This run uses the ASAP7 PDK with modified .lib files. The gates' delay, capacitance and power values were changed, so the results differ from those of the original ASAP7. The other PDK files (.lef, .gds, wire RC) are unchanged.

[src/rtl/alu_writeback_pkg.sv]
// Shared definitions for the ALU writeback stage: op_code values, destination encoding, FSM states.
// Optional ack timeout is enabled with the WB_ACK_TIMEOUT_EN macro (see alu_writeback.sv).
package alu_writeback_pkg;

  localparam logic [7:0] OP_NOP = 8'h00;
  localparam logic [7:0] OP_LD  = 8'h01;
  localparam logic [7:0] OP_AND = 8'h02;
  localparam logic [7:0] OP_OR  = 8'h03;
  localparam logic [7:0] OP_XOR = 8'h04;
  localparam logic [7:0] OP_ADD = 8'h05;
  localparam logic [7:0] OP_SUB = 8'h06;
  localparam logic [7:0] OP_LDN = 8'h07;

  // Store ops; S and R are conditional on acc[0]
  localparam logic [7:0] OP_S   = 8'h1B;
  localparam logic [7:0] OP_R   = 8'h1C;
  localparam logic [7:0] OP_ST  = 8'h1D;
  localparam logic [7:0] OP_STN = 8'h1E;

  typedef enum logic [1:0] {
    DEST_RF   = 2'b00,
    DEST_BIT  = 2'b01,
    DEST_WORD = 2'b10,
    DEST_NONE = 2'b11
  } dest_e;

  typedef enum logic [1:0] {
    WB_IDLE     = 2'b00,
    WB_RF_WR    = 2'b01,
    WB_MEM_WAIT = 2'b10,
    WB_ERR      = 2'b11
  } wb_state_e;

endpackage

[src/rtl/wb_timeout_cnt.sv]
// Down-counter for memory-ack wait cycles; o_tc flags the last allowed wait cycle.
// Instantiated only when WB_ACK_TIMEOUT_EN is defined.
module wb_timeout_cnt #(
  parameter int TIMEOUT = 15
) (
  input  logic clk,
  input  logic rst,
  input  logic i_load,
  input  logic i_en,
  output logic o_tc
);
  localparam int CW = (TIMEOUT < 2) ? 1 : $clog2(TIMEOUT + 1);

  logic [CW-1:0] r_cnt;

  // Loaded with TIMEOUT-1 so terminal count lands on the TIMEOUT-th wait cycle
  always_ff @(posedge clk or posedge rst) begin
    if (rst) begin
      r_cnt <= '0;
    end else if (i_load) begin
      r_cnt <= CW'(TIMEOUT - 1);
    end else if (i_en && (r_cnt != '0)) begin
      r_cnt <= r_cnt - 1'b1;
    end
  end

  assign o_tc = (r_cnt == '0);

endmodule

[src/rtl/alu_writeback.sv]
// ALU result writeback: accumulates into acc/flags or stores to register file / bit or word memory.
// Define WB_ACK_TIMEOUT_EN to add a mem_ack timeout that parks the FSM in ERR with err_timeout set.
//
// state    | meaning
// IDLE     | ready for a new ALU result
// RF_WR    | rf_we pulse with captured address/data
// MEM_WAIT | mem_req held until mem_ack
// ERR      | ack timeout, stalled until rst
module alu_writeback
  import alu_writeback_pkg::*;
#(
  parameter int WIDTH   = 8,
  parameter int IWIDTH  = 8,
  parameter int AWIDTH  = 8,
  parameter int TIMEOUT = 15
) (
  input  logic              clk,
  input  logic              rst,
  input  logic              in_valid,
  output logic              in_ready,
  input  logic [IWIDTH-1:0] op_code,
  input  logic [WIDTH-1:0]  alu_out,
  input  logic              alu_c_out,
  input  logic              alu_b_out,
  input  logic              alu_flag_valid,
  input  logic [1:0]        dest_sel,
  input  logic [AWIDTH-1:0] dest_addr,
  output logic [WIDTH-1:0]  acc,
  output logic              c_flag,
  output logic              b_flag,
  output logic              rf_we,
  output logic [AWIDTH-1:0] rf_waddr,
  output logic [WIDTH-1:0]  rf_wdata,
  output logic              mem_req,
  output logic              mem_bit,
  output logic [AWIDTH-1:0] mem_addr,
  output logic [WIDTH-1:0]  mem_wdata,
  input  logic              mem_ack,
  output logic              err_timeout
);
  if (TIMEOUT < 1) begin : g_bad_timeout
    $error("alu_writeback: TIMEOUT must be at least 1");
  end

  wb_state_e r_state, w_state_nxt;
  dest_e     w_dest;
  logic      w_accept, w_uncond, w_is_store, w_go, w_to_tc;

  assign w_dest     = dest_e'(dest_sel);
  assign in_ready   = (r_state == WB_IDLE);
  assign w_accept   = in_valid && in_ready;
  assign w_uncond   = (op_code == IWIDTH'(OP_ST)) || (op_code == IWIDTH'(OP_STN));
  assign w_is_store = w_uncond || (op_code == IWIDTH'(OP_S)) || (op_code == IWIDTH'(OP_R));
  assign w_go       = w_accept && w_is_store && (w_uncond || acc[0]);

`ifdef WB_ACK_TIMEOUT_EN
  logic w_to_load;
  assign w_to_load = (r_state == WB_IDLE) && (w_state_nxt == WB_MEM_WAIT);

  wb_timeout_cnt #(.TIMEOUT(TIMEOUT)) u_timeout (
    .clk    (clk),
    .rst    (rst),
    .i_load (w_to_load),
    .i_en   (r_state == WB_MEM_WAIT),
    .o_tc   (w_to_tc)
  );

  always_ff @(posedge clk or posedge rst) begin
    if (rst) begin
      err_timeout <= 1'b0;
    end else if ((r_state == WB_MEM_WAIT) && (w_state_nxt == WB_ERR)) begin
      err_timeout <= 1'b1;
    end
  end
`else
  assign w_to_tc     = 1'b0;
  assign err_timeout = 1'b0;
`endif

  always_ff @(posedge clk or posedge rst) begin
    if (rst) r_state <= WB_IDLE;
    else     r_state <= w_state_nxt;
  end

  always_comb begin
    w_state_nxt = r_state;
    case (r_state)
      WB_IDLE: begin
        if (w_go) begin
          case (w_dest)
            DEST_RF:             w_state_nxt = WB_RF_WR;
            DEST_BIT, DEST_WORD: w_state_nxt = WB_MEM_WAIT;
            default:             w_state_nxt = WB_IDLE;
          endcase
        end
      end
      WB_RF_WR:    w_state_nxt = WB_IDLE;
      WB_MEM_WAIT: begin
        // A late ack still wins over the timeout on the same edge
        if (mem_ack)      w_state_nxt = WB_IDLE;
        else if (w_to_tc) w_state_nxt = WB_ERR;
      end
      default:     w_state_nxt = r_state;
    endcase
  end

  always_ff @(posedge clk or posedge rst) begin
    if (rst) begin
      acc       <= '0;
      c_flag    <= 1'b0;
      b_flag    <= 1'b0;
      rf_we     <= 1'b0;
      rf_waddr  <= '0;
      rf_wdata  <= '0;
      mem_req   <= 1'b0;
      mem_bit   <= 1'b0;
      mem_addr  <= '0;
      mem_wdata <= '0;
    end else begin
      rf_we <= 1'b0;
      if (w_accept) begin
        if (!w_is_store) acc <= alu_out;
        if (alu_flag_valid) begin
          c_flag <= alu_c_out;
          b_flag <= alu_b_out;
        end
      end
      if ((r_state == WB_IDLE) && (w_state_nxt == WB_RF_WR)) begin
        rf_we    <= 1'b1;
        rf_waddr <= dest_addr;
        rf_wdata <= alu_out;
      end
      if ((r_state == WB_IDLE) && (w_state_nxt == WB_MEM_WAIT)) begin
        mem_req   <= 1'b1;
        mem_bit   <= (w_dest == DEST_BIT);
        mem_addr  <= dest_addr;
        mem_wdata <= (w_dest == DEST_BIT) ? WIDTH'(alu_out[0]) : alu_out;
      end
      if ((r_state == WB_MEM_WAIT) && (w_state_nxt != WB_MEM_WAIT)) begin
        mem_req <= 1'b0;
      end
    end
  end

endmodule

[config.mk]
export PLATFORM = asap7
export DESIGN_NAME = alu_writeback
export DESIGN_NICKNAME = d
export VERILOG_FILES = /design/src/rtl/alu_writeback_pkg.sv /design/src/rtl/wb_timeout_cnt.sv /design/src/rtl/alu_writeback.sv
export SDC_FILE = /design/constraint.sdc
export NUM_CORES = 1
export LEC_CHECK = 0
export BUFFER_PORTS_ARGS = -buffer_cell BUFx3_ASAP7_75t_R
export CAP_MARGIN = 0
export CORE_UTILIZATION = 40
export CORNER = TC
export CTS_CLUSTER_DIAMETER = 40
export DETAILED_ROUTE_END_ITERATION = 10
export GPL_TIMING_DRIVEN = 0
export HOLD_SLACK_MARGIN = 5.0
export PLACE_DENSITY_LB_ADDON = 0.05
export REMOVE_ABC_BUFFERS = 1
export SLEW_MARGIN = 20
export SYNTH_ARGS = -nofsm -noshare
export SYNTH_HDL_FRONTEND = slang
export SYNTH_SLANG_ARGS = --single-unit
export TC_NLDM_LIB_FILES = /design/modified/asap7sc7p5t_AO_RVT_TT_nldm_211120.lib /design/modified/asap7sc7p5t_INVBUF_RVT_TT_nldm_220122.lib /design/modified/asap7sc7p5t_OA_RVT_TT_nldm_211120.lib /design/modified/asap7sc7p5t_SIMPLE_RVT_TT_nldm_211120.lib /design/modified/asap7sc7p5t_SEQ_RVT_TT_nldm_220123.lib
[constraint.sdc]
# times in ps, capacitances in fF
create_clock -name clk -period 300 [get_ports clk]
set_input_delay 75 -clock clk [delete_from_list [all_inputs] [get_ports clk]]
set_output_delay 75 -clock clk [all_outputs]
set_load 1 [all_outputs]
[asap7_excerpts/config.mk]
# Excerpt of asap7/config.mk
# A value set with ?= is a default, which the design's own settings replace.
export DONT_USE_CELLS          = *x1p*_ASAP7* *xp*_ASAP7*
export DONT_USE_CELLS          += SDF* ICG*
export MIN_ROUTING_LAYER       ?= M2
export MIN_CLK_ROUTING_LAYER   ?= M4
export MAX_ROUTING_LAYER       ?= M7
[asap7_excerpts/tech.lef]
# Excerpt of asap7/lef/asap7_tech_1x_201209.lef
LAYER M1
  TYPE ROUTING ;
  DIRECTION VERTICAL ;
  PITCH 0.036 ;
  WIDTH 0.018 ;
END M1
LAYER M2
  TYPE ROUTING ;
  DIRECTION HORIZONTAL ;
  WIDTH 0.018 ;
  PITCH 0.045 0.036 ;
END M2
LAYER M3
  TYPE ROUTING ;
  DIRECTION VERTICAL ;
  PITCH 0.036 ;
  WIDTH 0.018 ;
END M3
LAYER M4
  TYPE ROUTING ;
  DIRECTION HORIZONTAL ;
  PITCH 0.048 ;
  WIDTH 0.024 ;
END M4
LAYER M5
  TYPE ROUTING ;
  DIRECTION VERTICAL ;
  PITCH 0.048 ;
  WIDTH 0.024 ;
END M5
LAYER M6
  TYPE ROUTING ;
  DIRECTION HORIZONTAL ;
  PITCH 0.064 ;
  WIDTH 0.032 ;
END M6
LAYER M7
  TYPE ROUTING ;
  DIRECTION VERTICAL ;
  PITCH 0.064 ;
  WIDTH 0.032 ;
  TYPE ROUTING ;
  DIRECTION VERTICAL ;
END M7
# Excerpt of asap7/lef/asap7sc7p5t_28_R_1x_220121a.lef
SITE asap7sc7p5t
  CLASS CORE ;
  SIZE 0.054 BY 0.270 ;
END asap7sc7p5t
[asap7_excerpts/setRC.tcl]
# Excerpt of asap7/setRC.tcl
# Resistance in kohm and capacitance in fF, per um of wire. Final timing uses extracted values instead.
set_layer_rc -layer M2 -resistance 4.62311E-02 -capacitance 1.84542E-01
set_layer_rc -layer M3 -resistance 3.63251E-02 -capacitance 1.53955E-01
set_layer_rc -layer M4 -resistance 2.03083E-02 -capacitance 1.89434E-01
set_layer_rc -layer M5 -resistance 1.93005E-02 -capacitance 1.71593E-01
set_layer_rc -layer M6 -resistance 1.18619E-02 -capacitance 1.76146E-01
set_layer_rc -layer M7 -resistance 1.25311E-02 -capacitance 1.47030E-01
set_wire_rc -signal -resistance 3.23151E-02 -capacitance 1.73323E-01
set_wire_rc -clock -resistance 5.13971E-02 -capacitance 1.44549E-01
[asap7_excerpts/modified/cells.lib]
/* modified .lib: these are not the original PDK's values */
/* An excerpt, not the whole library; the values are the modified ones that the flow read. Cells:
   for some kinds of gate, the type with the most instances after synthesis of the first run. Some
   cells of the worst setup path after layout of the first run are included. Some of that path's
   arcs have their delay table, with only the index points near the path's slews and loads. Of an
   arc's conditions, only those that set its delay on the path are kept. The other tables are
   samples, cut to their first index points. All files have the units and conditions of the first.
   Other cells, attributes and tables are omitted. */
/* /design/modified/asap7sc7p5t_AO_RVT_TT_nldm_211120.lib (modified) */
library (asap7sc7p5t_AO_RVT_TT_nldm_211120) {
  delay_model : table_lookup;
  capacitive_load_unit (1,ff);
  leakage_power_unit : "1pW";
  time_unit : "1ps";
  voltage_unit : "1V";
  nom_voltage : 0.7;
  lu_table_template (delay_template_7x7_x1) {
    variable_1 : input_net_transition;
    variable_2 : total_output_net_capacitance;
  }
  cell (AOI22x1_ASAP7_75t_R) {
    area : 0.1458;
    leakage_power () {
      value : 107.569;
    }
    pin (Y) {
      direction : output;
      function : "(!A1 * !B1) + (!A1 * !B2) + (!A2 * !B1) + (!A2 * !B2)";
      timing () {
        related_pin : "A1";
        timing_sense : negative_unate;
        timing_type : combinational;
        cell_rise (delay_template_7x7_x1) {
          index_1 ("5, 10, 20");
          index_2 ("0.72, 1.44");
          values ( \
            "11.1972, 13.9067", \
            "12.6591, 15.3027", \
            "15.7615, 18.424" \
          );
        }
      }
    }
    pin (A1) {
      direction : input;
      capacitance : 1.29621;
    }
    pin (A2) {
      direction : input;
      capacitance : 1.45862;
    }
    pin (B1) {
      direction : input;
      capacitance : 1.18272;
    }
    pin (B2) {
      direction : input;
      capacitance : 1.35683;
    }
  }
}
/* /design/modified/asap7sc7p5t_INVBUF_RVT_TT_nldm_220122.lib (modified) */
library (asap7sc7p5t_INVBUF_RVT_TT_nldm_211120) {
  lu_table_template (delay_template_7x7_x1) {
    variable_1 : input_net_transition;
    variable_2 : total_output_net_capacitance;
  }
  cell (BUFx2_ASAP7_75t_R) {
    area : 0.0729;
    leakage_power () {
      value : 148.704;
    }
    pin (Y) {
      direction : output;
      function : "A";
    }
    pin (A) {
      direction : input;
      capacitance : 0.486194;
    }
  }
  cell (BUFx6f_ASAP7_75t_R) {
    area : 0.1458;
    pin (Y) {
      direction : output;
      function : "A";
      timing () {
        related_pin : "A";
        timing_sense : positive_unate;
        timing_type : combinational;
        cell_fall (delay_template_7x7_x1) {
          index_1 ("20, 40, 80");
          index_2 ("5.76, 11.52");
          values ( \
            "26.7659, 31.0612", \
            "33.7466, 38.1911", \
            "43.4492, 48.0792" \
          );
        }
      }
    }
    pin (A) {
      direction : input;
      capacitance : 1.09461;
    }
  }
  cell (INVx1_ASAP7_75t_R) {
    area : 0.04374;
    leakage_power () {
      value : 39.3923;
    }
    pin (Y) {
      direction : output;
      function : "!A";
      timing () {
        related_pin : "A";
        timing_sense : negative_unate;
        timing_type : combinational;
        cell_rise (delay_template_7x7_x1) {
          index_1 ("5, 10");
          index_2 ("0.72, 1.44, 2.88");
          values ( \
            "7.25251, 10.3333, 16.3543", \
            "9.13433, 12.1967, 18.1785" \
          );
        }
      }
    }
    pin (A) {
      direction : input;
      capacitance : 0.588932;
    }
  }
}
/* /design/modified/asap7sc7p5t_OA_RVT_TT_nldm_211120.lib (modified) */
library (asap7sc7p5t_OA_RVT_TT_nldm_211120) {
  lu_table_template (delay_template_7x7_x1) {
    variable_1 : input_net_transition;
    variable_2 : total_output_net_capacitance;
  }
  power_lut_template (power_template_7x7_x1) {
    variable_1 : input_transition_time;
    variable_2 : total_output_net_capacitance;
  }
  cell (OA21x2_ASAP7_75t_R) {
    area : 0.10206;
    leakage_power () {
      value : 122.697;
    }
    pin (Y) {
      direction : output;
      function : "(A1 * B) + (A2 * B)";
      timing () {
        related_pin : "B";
        timing_sense : positive_unate;
        timing_type : combinational;
        when : "(A1 * !A2)";
        cell_rise (delay_template_7x7_x1) {
          index_1 ("10, 20");
          index_2 ("1.44, 2.88");
          values ( \
            "13.9956, 16.238", \
            "15.3918, 17.6305" \
          );
        }
      }
      internal_power () {
        related_pin : "B";
        when : "(!A1 * A2)";
        rise_power (power_template_7x7_x1) {
          index_1 ("5, 10");
          index_2 ("1.44, 2.88");
          values ( \
            "0.260881, 0.273488", \
            "0.255319, 0.267546" \
          );
        }
      }
    }
    pin (A1) {
      direction : input;
      capacitance : 0.504762;
    }
    pin (A2) {
      direction : input;
      capacitance : 0.532251;
    }
    pin (B) {
      direction : input;
      capacitance : 0.521115;
    }
  }
}
/* /design/modified/asap7sc7p5t_SIMPLE_RVT_TT_nldm_211120.lib (modified) */
library (asap7sc7p5t_SIMPLE_RVT_TT_nldm_211120) {
  lu_table_template (delay_template_7x7_x1) {
    variable_1 : input_net_transition;
    variable_2 : total_output_net_capacitance;
  }
  power_lut_template (power_template_7x7_x1) {
    variable_1 : input_transition_time;
    variable_2 : total_output_net_capacitance;
  }
  cell (AND2x2_ASAP7_75t_R) {
    area : 0.08748;
    pin (Y) {
      direction : output;
      function : "(A * B)";
      timing () {
        related_pin : "B";
        timing_sense : positive_unate;
        timing_type : combinational;
        cell_rise (delay_template_7x7_x1) {
          index_1 ("20, 40");
          index_2 ("1.44, 2.88");
          values ( \
            "20.2357, 23.2419", \
            "24.5159, 27.5956" \
          );
        }
      }
    }
    pin (A) {
      direction : input;
      capacitance : 0.420494;
    }
    pin (B) {
      direction : input;
      capacitance : 0.4579;
    }
  }
  cell (AND3x1_ASAP7_75t_R) {
    area : 0.08748;
    leakage_power () {
      value : 83.6308;
    }
    pin (Y) {
      direction : output;
      function : "(A * B * C)";
    }
    pin (A) {
      direction : input;
      capacitance : 0.513087;
    }
    pin (B) {
      direction : input;
      capacitance : 0.481123;
    }
    pin (C) {
      direction : input;
      capacitance : 0.480492;
    }
  }
  cell (NAND2x1_ASAP7_75t_R) {
    area : 0.08748;
    leakage_power () {
      value : 84.849;
    }
    pin (Y) {
      direction : output;
      function : "(!A) + (!B)";
      timing () {
        related_pin : "B";
        timing_sense : negative_unate;
        timing_type : combinational;
        cell_rise (delay_template_7x7_x1) {
          index_1 ("10, 20, 40");
          index_2 ("0.72, 1.44");
          values ( \
            "9.55228, 12.3785", \
            "12.5099, 15.7731", \
            "16.7093, 21.1616" \
          );
        }
      }
      internal_power () {
        related_pin : "B";
        rise_power (power_template_7x7_x1) {
          index_1 ("5, 10, 20");
          index_2 ("0.72, 1.44, 2.88");
          values ( \
            "0.246247, 0.256042, 0.263976", \
            "0.236559, 0.244234, 0.253111", \
            "0.226976, 0.232815, 0.241661" \
          );
        }
      }
    }
    pin (A) {
      direction : input;
      capacitance : 1.12881;
    }
    pin (B) {
      direction : input;
      capacitance : 1.12898;
    }
  }
  cell (NOR2x1_ASAP7_75t_R) {
    area : 0.08748;
    leakage_power () {
      value : 70.574;
    }
    pin (Y) {
      direction : output;
      function : "(!A * !B)";
      timing () {
        related_pin : "A";
        timing_sense : negative_unate;
        timing_type : combinational;
        cell_rise (delay_template_7x7_x1) {
          index_1 ("5, 10, 20");
          index_2 ("0.72, 1.44, 2.88");
          values ( \
            "10.7305, 13.9744, 20.3647", \
            "12.469, 15.7384, 22.162", \
            "15.2291, 18.8672, 25.3252" \
          );
        }
      }
    }
    pin (A) {
      direction : input;
      capacitance : 1.19162;
    }
    pin (B) {
      direction : input;
      capacitance : 1.21044;
    }
  }
  cell (OR5x1_ASAP7_75t_R) {
    area : 0.11664;
    leakage_power () {
      value : 72.981;
    }
    pin (Y) {
      direction : output;
      function : "(A) + (B) + (C) + (D) + (E)";
      timing () {
        related_pin : "C";
        timing_sense : positive_unate;
        timing_type : combinational;
        cell_fall (delay_template_7x7_x1) {
          index_1 ("5, 10, 20");
          index_2 ("2.88, 5.76, 11.52");
          values ( \
            "63.5961, 77.3689, 101.174", \
            "64.8725, 78.6435, 102.456", \
            "67.253, 81.0083, 104.844" \
          );
        }
      }
    }
    pin (A) {
      direction : input;
      capacitance : 0.464995;
    }
    pin (B) {
      direction : input;
      capacitance : 0.4227;
    }
    pin (C) {
      direction : input;
      capacitance : 0.421205;
    }
    pin (D) {
      direction : input;
      capacitance : 0.421772;
    }
    pin (E) {
      direction : input;
      capacitance : 0.45535;
    }
  }
  cell (TIEHIx1_ASAP7_75t_R) {
    area : 0.04374;
    leakage_power () {
      value : 0.832991;
    }
    pin (H) {
      direction : output;
      function : "1";
    }
  }
  cell (XNOR2x2_ASAP7_75t_R) {
    area : 0.16038;
    leakage_power () {
      value : 149.018;
    }
    pin (Y) {
      direction : output;
      function : "(A * B) + (!A * !B)";
      timing () {
        related_pin : "A";
        timing_sense : positive_unate;
        timing_type : combinational;
        when : "B";
        cell_rise (delay_template_7x7_x1) {
          index_1 ("5, 10, 20");
          index_2 ("1.44, 2.88, 5.76");
          values ( \
            "20.1097, 23.5035, 29.3317", \
            "21.17, 24.5633, 30.3927", \
            "23.2345, 26.6166, 32.4243" \
          );
        }
      }
    }
    pin (A) {
      direction : input;
      capacitance : 1.02129;
    }
    pin (B) {
      direction : input;
      capacitance : 0.987365;
    }
  }
}
/* /design/modified/asap7sc7p5t_SEQ_RVT_TT_nldm_220123.lib (modified) */
library (asap7sc7p5t_SEQ_RVT_TT_nldm_220123) {
  lu_table_template (delay_template_7x7) {
    variable_1 : input_net_transition;
    variable_2 : total_output_net_capacitance;
  }
  power_lut_template (passive_power_template_7x1) {
    variable_1 : input_transition_time;
  }
  cell (DFFASRHQNx1_ASAP7_75t_R) {
    area : 0.37908;
    leakage_power () {
      value : 259.7;
    }
    pin (QN) {
      direction : output;
      function : "IQN";
      timing () {
        related_pin : "CLK";
        timing_sense : non_unate;
        timing_type : rising_edge;
        cell_rise (delay_template_7x7) {
          index_1 ("40, 80");
          index_2 ("2.88, 5.76");
          values ( \
            "55.2376, 65.5358", \
            "61.0065, 71.3046" \
          );
        }
      }
    }
    pin (CLK) {
      direction : input;
      capacitance : 0.472157;
      internal_power () {
        when : "(!D * !RESETN * !SETN * !QN)";
        rise_power (passive_power_template_7x1) {
          index_1 ("5, 10, 20");
          values ( \
            "0.360469, 0.356546, 0.349958" \
          );
        }
      }
    }
    pin (D) {
      direction : input;
      capacitance : 0.572913;
    }
    pin (RESETN) {
      direction : input;
      capacitance : 0.754586;
    }
    pin (SETN) {
      direction : input;
      capacitance : 1.10104;
    }
    ff (IQN,IQNN) {
      clear : "!SETN";
      clocked_on : "CLK";
      next_state : "!D";
      preset : "!RESETN";
    }
  }
}
# results with the modified .lib
## After elaboration in Yosys (flattened, before gate mapping)

Index checks and enable logic that the tools add are counted.

- Flip-flop bits (word level): 47
- Bits in latches: 0
- RAM bits: 0
- Bits in read-only memories: 0
- Bits of input ports: 33
- Output and inout port bits: 47
- Logic and storage cells: 47
- Memories: 0

- Add/sub/neg operators: 0
- Multiply operators: 0
- Divide/modulo/power cells: 0
- Magnitude comparators: 0
- Eq/ne operators: 11
- Shifts and indexed selects: 0
- Mux-type cells: 8
- Bitwise operators: 1
- Reduce and logical (&&, ||, !) cells: 16

Operators with widths:

| cell | count |
|---|---|
| $eq 8x5->1 const B | 4 |
| $mux 8 | 1 |
| $eq 2x1->1 const B | 3 |
| $eq 2x2->1 const B | 3 |
| $logic_and 1x1->1 | 6 |
| $pmux 2 s3 | 1 |
| $logic_not 2->1 | 2 |
| $logic_or 1x1->1 | 4 |
| $mux 2 | 2 |
| $pmux 2 s2 | 1 |
| $reduce_and 2->1 | 2 |
| $mux 1 | 3 |
| $ne 2x2->1 const B | 1 |
| $reduce_bool 2->1 | 1 |
| $reduce_or 2->1 | 1 |
| $not 1->1 | 1 |

## Logic depth before layout (Yosys ltp)

Gate-level depths: netlist of the first run.

- Depth in word-level cells: 12
- Gate-level depth with buffers: 7

## Worst setup path before layout of the first run

OpenSTA, ideal clock, no wires.

- Path kind: input -> register
- Start: input port dest_sel[1]
- End: register rf_waddr[7]
- Arrival: 268.9 ps
- Required time: 286.7 ps
- Path slack: 17.8 ps
- Stages: 7
- Buffers on the path: 3
- Path through: BUFx2 > OR2x2 > OR5x1 > BUFx6f > BUFx12f > NAND2x1 > OA21x2

- Word-level cells in the longest chain between the ends: 7
- Elaborated cells between the ends (all ways): 9

RTL lines:

| element | RTL line | source |
|---|---|---|
| from (decl) | alu_writeback.sv:26 | `input logic [1:0] dest_sel,` |
| $eq 2x1->1 / $eq 2x2->1 (equally long branches) | alu_writeback.sv:90 | `case (w_dest)` |
| $reduce_or 2->1 | alu_writeback.sv:90 |  |
| $pmux 2 s2 * | alu_writeback.sv:90 |  |
| $mux 2 * | alu_writeback.sv:89 | `if (w_go) begin` |
| $pmux 2 s3 * | alu_writeback.sv:87 | `case (r_state)` |
| $eq 2x1->1 * | alu_writeback.sv:128 | `if ((r_state == WB_IDLE) && (w_state_nxt == WB_RF_WR)) begin` |
| $logic_and 1x1->1 * | alu_writeback.sv:128 |  |
| to (signal assigned) | alu_writeback.sv:130 | `rf_waddr <= dest_addr;` |
| to (decl) | alu_writeback.sv:32 | `output logic [AWIDTH-1:0] rf_waddr,` |

Mark *: on every way between the ends. The rest lies on a longest branch, timed or not.
A chain may end at the register's enable or synchronous reset.

## Worst setup path in the final report of the first run

- Start: register r_state[0]
- End: register rf_waddr[2]

- Word-level cells in the longest chain between the ends: 8
- Elaborated cells between the ends (all ways): 11

RTL lines:

| element | RTL line | source |
|---|---|---|
| from (decl) | alu_writeback.sv:45 | `wb_state_e r_state, w_state_nxt;` |
| from (signal assigned) | alu_writeback.sv:82 | `else r_state <= w_state_nxt;` |
| $logic_not 2->1 | alu_writeback.sv:50, alu_writeback.sv:87, alu_writeback.sv:128 |  |
| $logic_and 1x1->1 | alu_writeback.sv:51 | `assign w_accept = in_valid && in_ready;` |
| $logic_and 1x1->1 (2 in series) | alu_writeback.sv:54 | `assign w_go = w_accept && w_is_store && (w_uncond \|\| acc[0]);` |
| $mux 2 | alu_writeback.sv:89 |  |
| $pmux 2 s3 | alu_writeback.sv:87 |  |
| $eq 2x1->1 | alu_writeback.sv:128 |  |
| $logic_and 1x1->1 * | alu_writeback.sv:128 |  |

Marks and branches as above.

## Use of the excerpt's cells after synthesis of the first run

Instances and area:

| cell type | count | area of all instances (um^2) |
|---|---|---|
| INVx1 | 53 | 2.318 |
| DFFASRHQNx1 | 47 | 17.817 |
| NAND2x1 | 37 | 3.237 |
| OA21x2 | 36 | 3.674 |
| AOI22x1 | 7 | 1.021 |
| BUFx2 | 6 | 0.437 |
| OR5x1 | 3 | 0.350 |
| XNOR2x2 | 2 | 0.321 |
| BUFx6f | 2 | 0.292 |
| AND3x1 | 2 | 0.175 |
| AND2x2 | 1 | 0.087 |
| NOR2x1 | 1 | 0.087 |
| TIEHIx1 | 1 | 0.044 |
| types not in the excerpt (12) | 28 | 3.368 |
| total | 226 | 33.228 |

## Worst setup path after layout of the first run, arc by arc

With extracted wires. A load is pins plus wire; the timer also models wire resistance, so a delay can differ from the table's value at that load.

- Path kind: register -> register
- Clock arrival at the launching flip-flop: 61.7 ps

Arcs:

| cell type | arc | edge in and out | wire delay to the input (ps) | slew at the input (ps) | load capacitance (fF) | cell delay (ps) | arrival at the output (ps) |
|---|---|---|---|---|---|---|---|
| DFFASRHQNx1 | CLK->QN | rise->rise | 0.0 | 44.7 | 3.69 | 58.7 | 120.4 |
| AND2x2 | B->Y | rise->rise | 0.2 | 34.6 | 1.91 | 24.3 | 144.9 |
| NAND2x1 | B->Y | rise->fall | 0.2 | 12.2 | 2.67 | 13.5 | 158.5 |
| OR5x1 | C->Y | fall->fall | 0.4 | 19.7 | 4.08 | 72.7 | 231.6 |
| BUFx6f | A->Y | fall->fall | 0.4 | 47.8 | 9.18 | 37.4 | 269.5 |
| BUFx6f | A->Y | fall->fall | 1.5 | 20.8 | 6.24 | 27.1 | 298.0 |
| NAND2x1 | B->Y | fall->rise | 0.9 | 14.3 | 0.63 | 10.4 | 309.3 |
| OA21x2 | B->Y | rise->rise | 0.1 | 14.7 | 0.69 | 13.5 | 322.8 |

- Arrival: 322.9 ps
- Required time: 348.8 ps
- Path slack: 25.9 ps

# results with the modified .lib
==> summary.md, run 1 <==
| Metric | Value |
|---|---|
| Period utilization | 91.37% |
| Buffers plus inverters on the worst setup path | 2 |
| Fmax | 3648 MHz |
| CTS clk-pin slew, worst paths | 45 ps |
| Worst vdd ir | 2.535 mV |
| Final min period | 274.1 ps |
| YS warnings | 1 |
| Htree depth | 2 |
| First-pass GRT wire length | 1.059 mm |
| Ys async rst share | 100.0% |
| I/O Buffers | 78 |
| Skew-Pair Late Insertion Delay | 62 ps |
| Worst Path Required | 349 ps |
| CTS tree | done |
| Max stage delay on crit path | 73 ps |
| # nets final | 384 |
| Post-synthesis instance area | 33.23 um^2 |
| Area of placed instances | 43.86 um^2 |
| Top_reg_cell synth | DFFASRHQNx1 |
| I/O pins | 80 |
| Core Area | 80.83 um^2 |
| Max-Cap Viols | 0 |
| Die area | 123.5 um^2 |
| Share of cells above drive strength 1 | 38.29% |
| FP Rows | 33 |
| GRT Residual Overflow | 0 |
| Slowest cell on the critical path | OR5x1 |
| Register area share after synthesis | 53.62% |
| GR Util All Layers | 6.684% |
| Top delay family on crit path | simple AND/OR/NAND/NOR gates |
| PwrDens | 7272 mW/mm^2 |
| Area growth from synthesis to layout | 33.35% |
| Cell breakdown of the critical path | AND2x2 -> NAND2x1 -> OR5x1 -> BUFx6f -> BUFx6f -> NAND2x1 -> OA21x2 |
| Clk_skew | 6.359 ps |
| Crit. End Element | flip-flop |
| Number of global-route vias before repair | 2267 |
| Initial core utilization | 41.11% |
| RSZ-0062 raised after global routing | false |
| Via count | 2321 |
| Slew @ Worst Pin | 142.0 ps |
| Via-to-Cell Ratio | 5.579 |
| Avg Cell Area, Syn | 0.1470 um^2 |
| WL/cell | 1.567 um |
| Synth top area share | 53.62% |
| Area leader, netlist | DFFASRHQNx1 |
| Final WL | 652 um |
| Crit Path Max Fanout | 7 |
| Flops & latches, synth | 47 |
| Initial DRC Count | 42 |
| Cell Count Post-Placement | 410 |
| Clock tree sinks | 47 |
| CP startpoint kind | flip-flop |
| Crit path kind | reg2reg |
| Count leader, synth | INVx1 |
| Synth top area cells | DFFASRHQNx1 54%, OA21x2 11%, NAND2x1 9.7% |
| Lkg Pwr | 38.98 nW |
| Clock buffer depth | 2 |
| RePlAce Congestion | 0.5221 |
| Post-DP HPWL | 499 um |
| DRT Pass-1 Iters | 3 |
| Syn Inst Count | 226 |
| Register-to-register setup slack | 26 ps |
| Drt drc | 0 |
| Final setup viols | 0 |
| Final Hold Vio Count | 0 |
| Die Y-Extent | 11.11 um |
| Cell area after layout | 44.31 um^2 |
| Crit path arrival time | 323 ps |
| CTS Hold Bufs | 0 |
| Maximum number of pins on one net before global-route repair | 22 |
| Antenna violation net count after detailed routing | 0 |
| Post-Layout Cell Count | 416 |
| Ant diodes | 0 |
| Min Hold Slack | 23.79 ps |
| Yosys cell types | 25 |
| Slew Limit Headroom | 55.62% |
| Run status | complete, no violations |
| Max-slew violation count | 0 |
| Die width | 11.11 um |
| Worst min path class | in2reg |
| Commonest cells post-synth | 53 x INVx1, 47 x DFFASRHQNx1, 37 x NAND2x1, 36 x OA21x2, 8 x OAI22x1 |
| Root buffer cell | BUFx2 |
| TritonCTS Buffers | 5 |
==> cells in the final DEF, fill, tap and decap left out <==
cell type | Yosys | final
BUFx3 | 2 | 78
AND3x1 | 2 | 2
XOR2x2 | 2 | 2
DFFASRHQNx1 | 47 | 47
AND5x1 | 1 | 1
TIELOx1 | 1 | 1
AOI22x1 | 7 | 7
NAND2x1 | 37 | 37
OR5x1 | 3 | 2
OAI22x1 | 8 | 8
AND2x2 | 1 | 1
OAI21x1 | 2 | 2
BUFx2 | 6 | 6
NOR2x1 | 1 | 1
OR5x2 | 0 | 1
XNOR2x2 | 2 | 2
BUFx6f | 2 | 3
AOI21x1 | 2 | 2
OR4x1 | 1 | 1
OR2x2 | 2 | 2
BUFx16f | 0 | 1
BUFx12f | 1 | 1
INVx1 | 53 | 52
INVx2 | 0 | 1
OA21x2 | 36 | 36
TIEHIx1 | 1 | 47
AND4x1 | 1 | 1
AO21x1 | 5 | 5
==> through the flow <==
stage	setup TNS (ps)	setup WS, ps	util, %	power [W]
after floorplan	-473.9	-22.62	-	0.0002293
after global placement	-1746	-71.18	52.98	0.0002473
after detailed placement	-706.3	-54.27	54.26	0.0002496
after CTS	0	26.49	54.82	0.0003249
after global routing	0	20.01	54.82	0.0003302
final	0	25.89	54.82	0.0003222
==> state kept, by name, summed over array words and instances (netlist names) <==
name and flops:
rf_wdata 8, mem_wdata 8, r_state 2, rf_waddr 8
c_flag 1, acc 8, mem_bit 1, mem_req 1
mem_addr 8, rf_we 1, b_flag 1
==> timing repair <==
| action | 4_1_cts | 5_1_grt |
|---|---|---|
| setup endpoints to repair | 4 | 0 |
| setup buffers | 0 | 0 |
| resized for setup | 1 | 0 |
| endpoints found under the hold margin | 0 | 0 |
==> path summary, 6_finish.rpt <==
path                                           from                       end  depth (start not counted)
max in group asynchronous                       rst  mem_wdata[4]$_DFFE_PP0P_                          3
setup / recovery               r_state[0]$_DFF_PP0_   rf_waddr[2]$_DFFE_PP0P_                          7
min in group asynchronous                       rst   rf_waddr[3]$_DFFE_PP0P_                          2
hold reg to reg            mem_wdata[1]$_DFFE_PP0P_  mem_wdata[1]$_DFFE_PP0P_                          1
hold / removal                            alu_c_out        c_flag$_DFFE_PP0P_                          2
setup reg to reg               r_state[0]$_DFF_PP0_   rf_waddr[2]$_DFFE_PP0P_                          7
==> area by class of cell <==
| class | count | area [um^2] |
|---|---|---|
| clock buffer | 6 | 0.4374 |
| inverter | 53 | 2.333 |
| tie | 48 | 2.100 |
| multi-input combinational | 113 | 11.85 |
| tap | 66 | 1.925 |
| timing repair buffer | 83 | 7.844 |
| sequential | 47 | 17.82 |
| fill | 456 | 36.52 |
==> power breakdown <==
group / internal, W / switching, W
combinational: 0.0000179 / 0.0000174
sequential: 0.000206 / 0
clock: 0.0000272 / 0.0000537
==> worst register-to-register path, delay by kind of cell (launching register included) <==
family          cells  stage delay, ps
compound gates      1              14
buf+inv             2              66
flops               1              59
simple gates        4             123
==> cells by family after synthesis <==
family | Yosys count | share of synthesized area [%]
DFF | 47 | 53.62
AOI/OAI and AO/OA | 60 | 20.36
xor gates and xnor gates | 4 | 1.931
buffers and inverters | 64 | 10.49
and+or+nand+nor | 49 | 13.34
other | 2 | 0.2633
==> layer usage <==
metal	wire [um]	GRT usage, %
M7	0	0
M6	0	0
M5	34	2.408
M4	66	3.298
M3	307	13.25
M2	244	13.87
Power figures use the tool's default switching activity.
==> run 2, diff against run 1 <==
- CTS_BUF_LIST: not set -> BUFx8_ASAP7_75t_R BUFx16f_ASAP7_75t_R
- CTS_CLUSTER_SIZE: not set -> 16
- REMOVE_ABC_BUFFERS: 1 -> not set
# results with the modified .lib
==> run 2 against run 1 <==
  * Clock power up 100%
  * Register-to-register slack better by 26 ps
  * Fmax up 7.8%
  * Worst setup slack better by 20 ps
  * Cell area up 3.2%
  * Die area unchanged
  * Non-clock buffer count up 7
  * Sequential power about the same
  * Cell count up 2.2%
  * Highest routed layer unchanged
==> summary.md, run 2 (synthesized netlist as in run 1, its figures left out) <==
| Metric | Value |
|---|---|
| Worst hold stages | 1 |
| Clk_skew | 2.310 ps |
| PwrDens | 8920 mW/mm^2 |
| Area growth from synthesis to layout | 37.56% |
| WL/cell | 1.607 um |
| Hold_sp | mem_wdata[3]$_DFFE_PP0P_ |
| Worst vdd ir | 2.124 mV |
| Max stage delay on crit path | 58 ps |
| Storage cell area | 17.82 um^2 |
| RSZ-0062 raised after global routing | false |
| DRT Pass-1 Iters | 3 |
| Clock buffer depth | 2 |
| Final Hold Vio Count | 0 |
| RePlAce Congestion | 0.5075 |
| Worst R2R End | rf_wdata[4]$_DFFE_PP0P_ |
| Slowest cell on the critical path | OR5x1 |
| R2r startpoint | r_state[0]$_DFF_PP0_ |
| Fillers | 492 |
| R2R depth | 7 |
| Skew-Pair Late Insertion Delay | 55 ps |
| First-pass GRT wire length | 1.109 mm |
| Post-layout util | 56.55% |
| Antenna violation net count after detailed routing | 0 |
| Cell Count Post-Placement | 417 |
| Clock tree sinks | 47 |
| CTS resizes | 0 |
| Die Y-Extent | 11.11 um |
| Post-CTS Repair Setup Buffers | 0 |
| CTS Hold Bufs | 0 |
| GRT Residual Overflow | 0 |
| I/O pins | 80 |
| Drt drc | 0 |
| Worst Hold Path EP | mem_wdata[3]$_DFFE_PP0P_ |
| CP startpoint kind | input pin |
| Most frequent cells in the layout | 79 x BUFx3, 53 x INVx1, 47 x DFFASRHQNx1, 47 x TIEHIx1, 37 x NAND2x1 |
| Maximum number of pins on one net before global-route repair | 20 |
| Area occupied by multi-input gates | 11.84 um^2 |
| Share of cells above drive strength 1 | 39.28% |
| Post-DP HPWL | 539.3 um |
| FP Rows | 33 |
| Max-slew violation count | 0 |
| Ant diodes | 0 |
| Via count | 2343 |
| CTS tree | done |
| Register-to-register setup slack | 51 ps |
| CTS clk-pin slew, worst paths | 19 ps |
| Die width | 11.11 um |
| Commonest non-fill, non-tap cell in the layout | BUFx3 |
| Initial DRC Count | 51 |
| Fmax | 3933 MHz |
| Final min period | 254.2 ps |
| Period utilization | 84.75% |
| Worst min path class | reg2reg |
| Max-Cap Viols | 0 |
| Crit. End Element | flip-flop |
| Slew Limit Headroom | 64.53% |
| GR Util All Layers | 7.085% |
| Worst Path Required | 342 ps |
| Post-Layout Cell Count | 425 |
| Die area | 123.5 um^2 |
| Root buffer cell | BUFx8 |
| Lkg Pwr | 41.72 nW |
| Via-to-Cell Ratio | 5.513 |
| Number of global-route vias before repair | 2351 |
| # nets final | 391 |
| Crit Path Max Fanout | 10 |
| Run status | complete, no violations |
| I/O Buffers | 77 |
| Cell breakdown of the critical path | BUFx3 -> INVx1 -> OR5x1 -> OR5x1 -> BUFx6f -> BUFx12f -> NAND2x1 -> OA21x2 |
| Slew @ Worst Pin | 113.5 ps |
| Crit path top cell by count | OR5x1 |
| Htree depth | 2 |
| Crit path kind | in2reg |
| Final setup viols | 0 |
| Final WL | 683 um |
| TritonCTS Buffers | 5 |
| Initial core utilization | 41.11% |
| Core Area | 80.83 um^2 |
| Crit path arrival time | 296 ps |
[run 2: metal layers]
layer	track usage (%)	routed length (um)	vias up
M7	0	0	-
M2	15.35	266	1240
M5	3.155	45	0
M6	0	0	0
M4	3.233	68	54
M1	-	-	920
M3	13.28	302	129
[run 2: how the worst max path moves through the flow]
stage	from	end	slack (ps)
5_1_grt	op_code[3]	rf_wdata[4]$_DFFE_PP0P_	40
3_5_place_dp	op_code[3]	rf_wdata[5]$_DFFE_PP0P_	-12
3_3_place_gp	op_code[3]	rf_wdata[5]$_DFFE_PP0P_	-10
6_report	op_code[3]	rf_wdata[4]$_DFFE_PP0P_	46
2_1_floorplan	dest_sel[1]	rf_waddr[7]$_DFFE_PP0P_	18
4_1_cts	op_code[3]	rf_wdata[7]$_DFFE_PP0P_	46
[run 2: stage by stage]
step / total power [W] / TNS, ps / area [um^2] / hold slack (ps) / worst slack (ps)
after floorplan: 0.0002313 / 0 / 35.24 / 37.27 / 17.82
after global routing: 0.0004170 / 0 / 45.71 / 35.95 / 40.39
after global placement: 0.0002481 / -161.6 / 43.90 / 37.80 / -9.994
after detailed placement: 0.0002501 / -200.5 / 44.44 / 38.27 / -11.78
final: 0.0004077 / 0 / 45.71 / 37.73 / 45.75
after CTS: 0.0004109 / 0 / 45.71 / 37.08 / 45.92
[run 2: report_power, final]
part	total (W)	internal (W)	switching, W	leakage (nW)
combinational	0.0000358	0.0000180	0.0000177	31.3
sequential	0.000208	0.000208	0	8.61
clock	0.000164	0.000106	0.0000577	1.84
total	0.000408	0.000332	0.0000754	41.7
[run 2: worst max-delay path: cells and delay by family]
| family | cells | cell delay, ps |
|---|---|---|
| simple gates | 3 | 121 |
| compound gates | 1 | 13 |
| buf+inv | 4 | 83 |
[run 2: cell type report]
class                      instances  area share, %
sequential                        47          38.98
multi-input combinational        113          25.90
timing repair buffer              79          15.89
inverter                          53          5.104
tie                               48          4.593
tap                               66          4.211
clock buffer                       7          2.679
buffer                            11          2.552
clock inverter                     1        0.09569
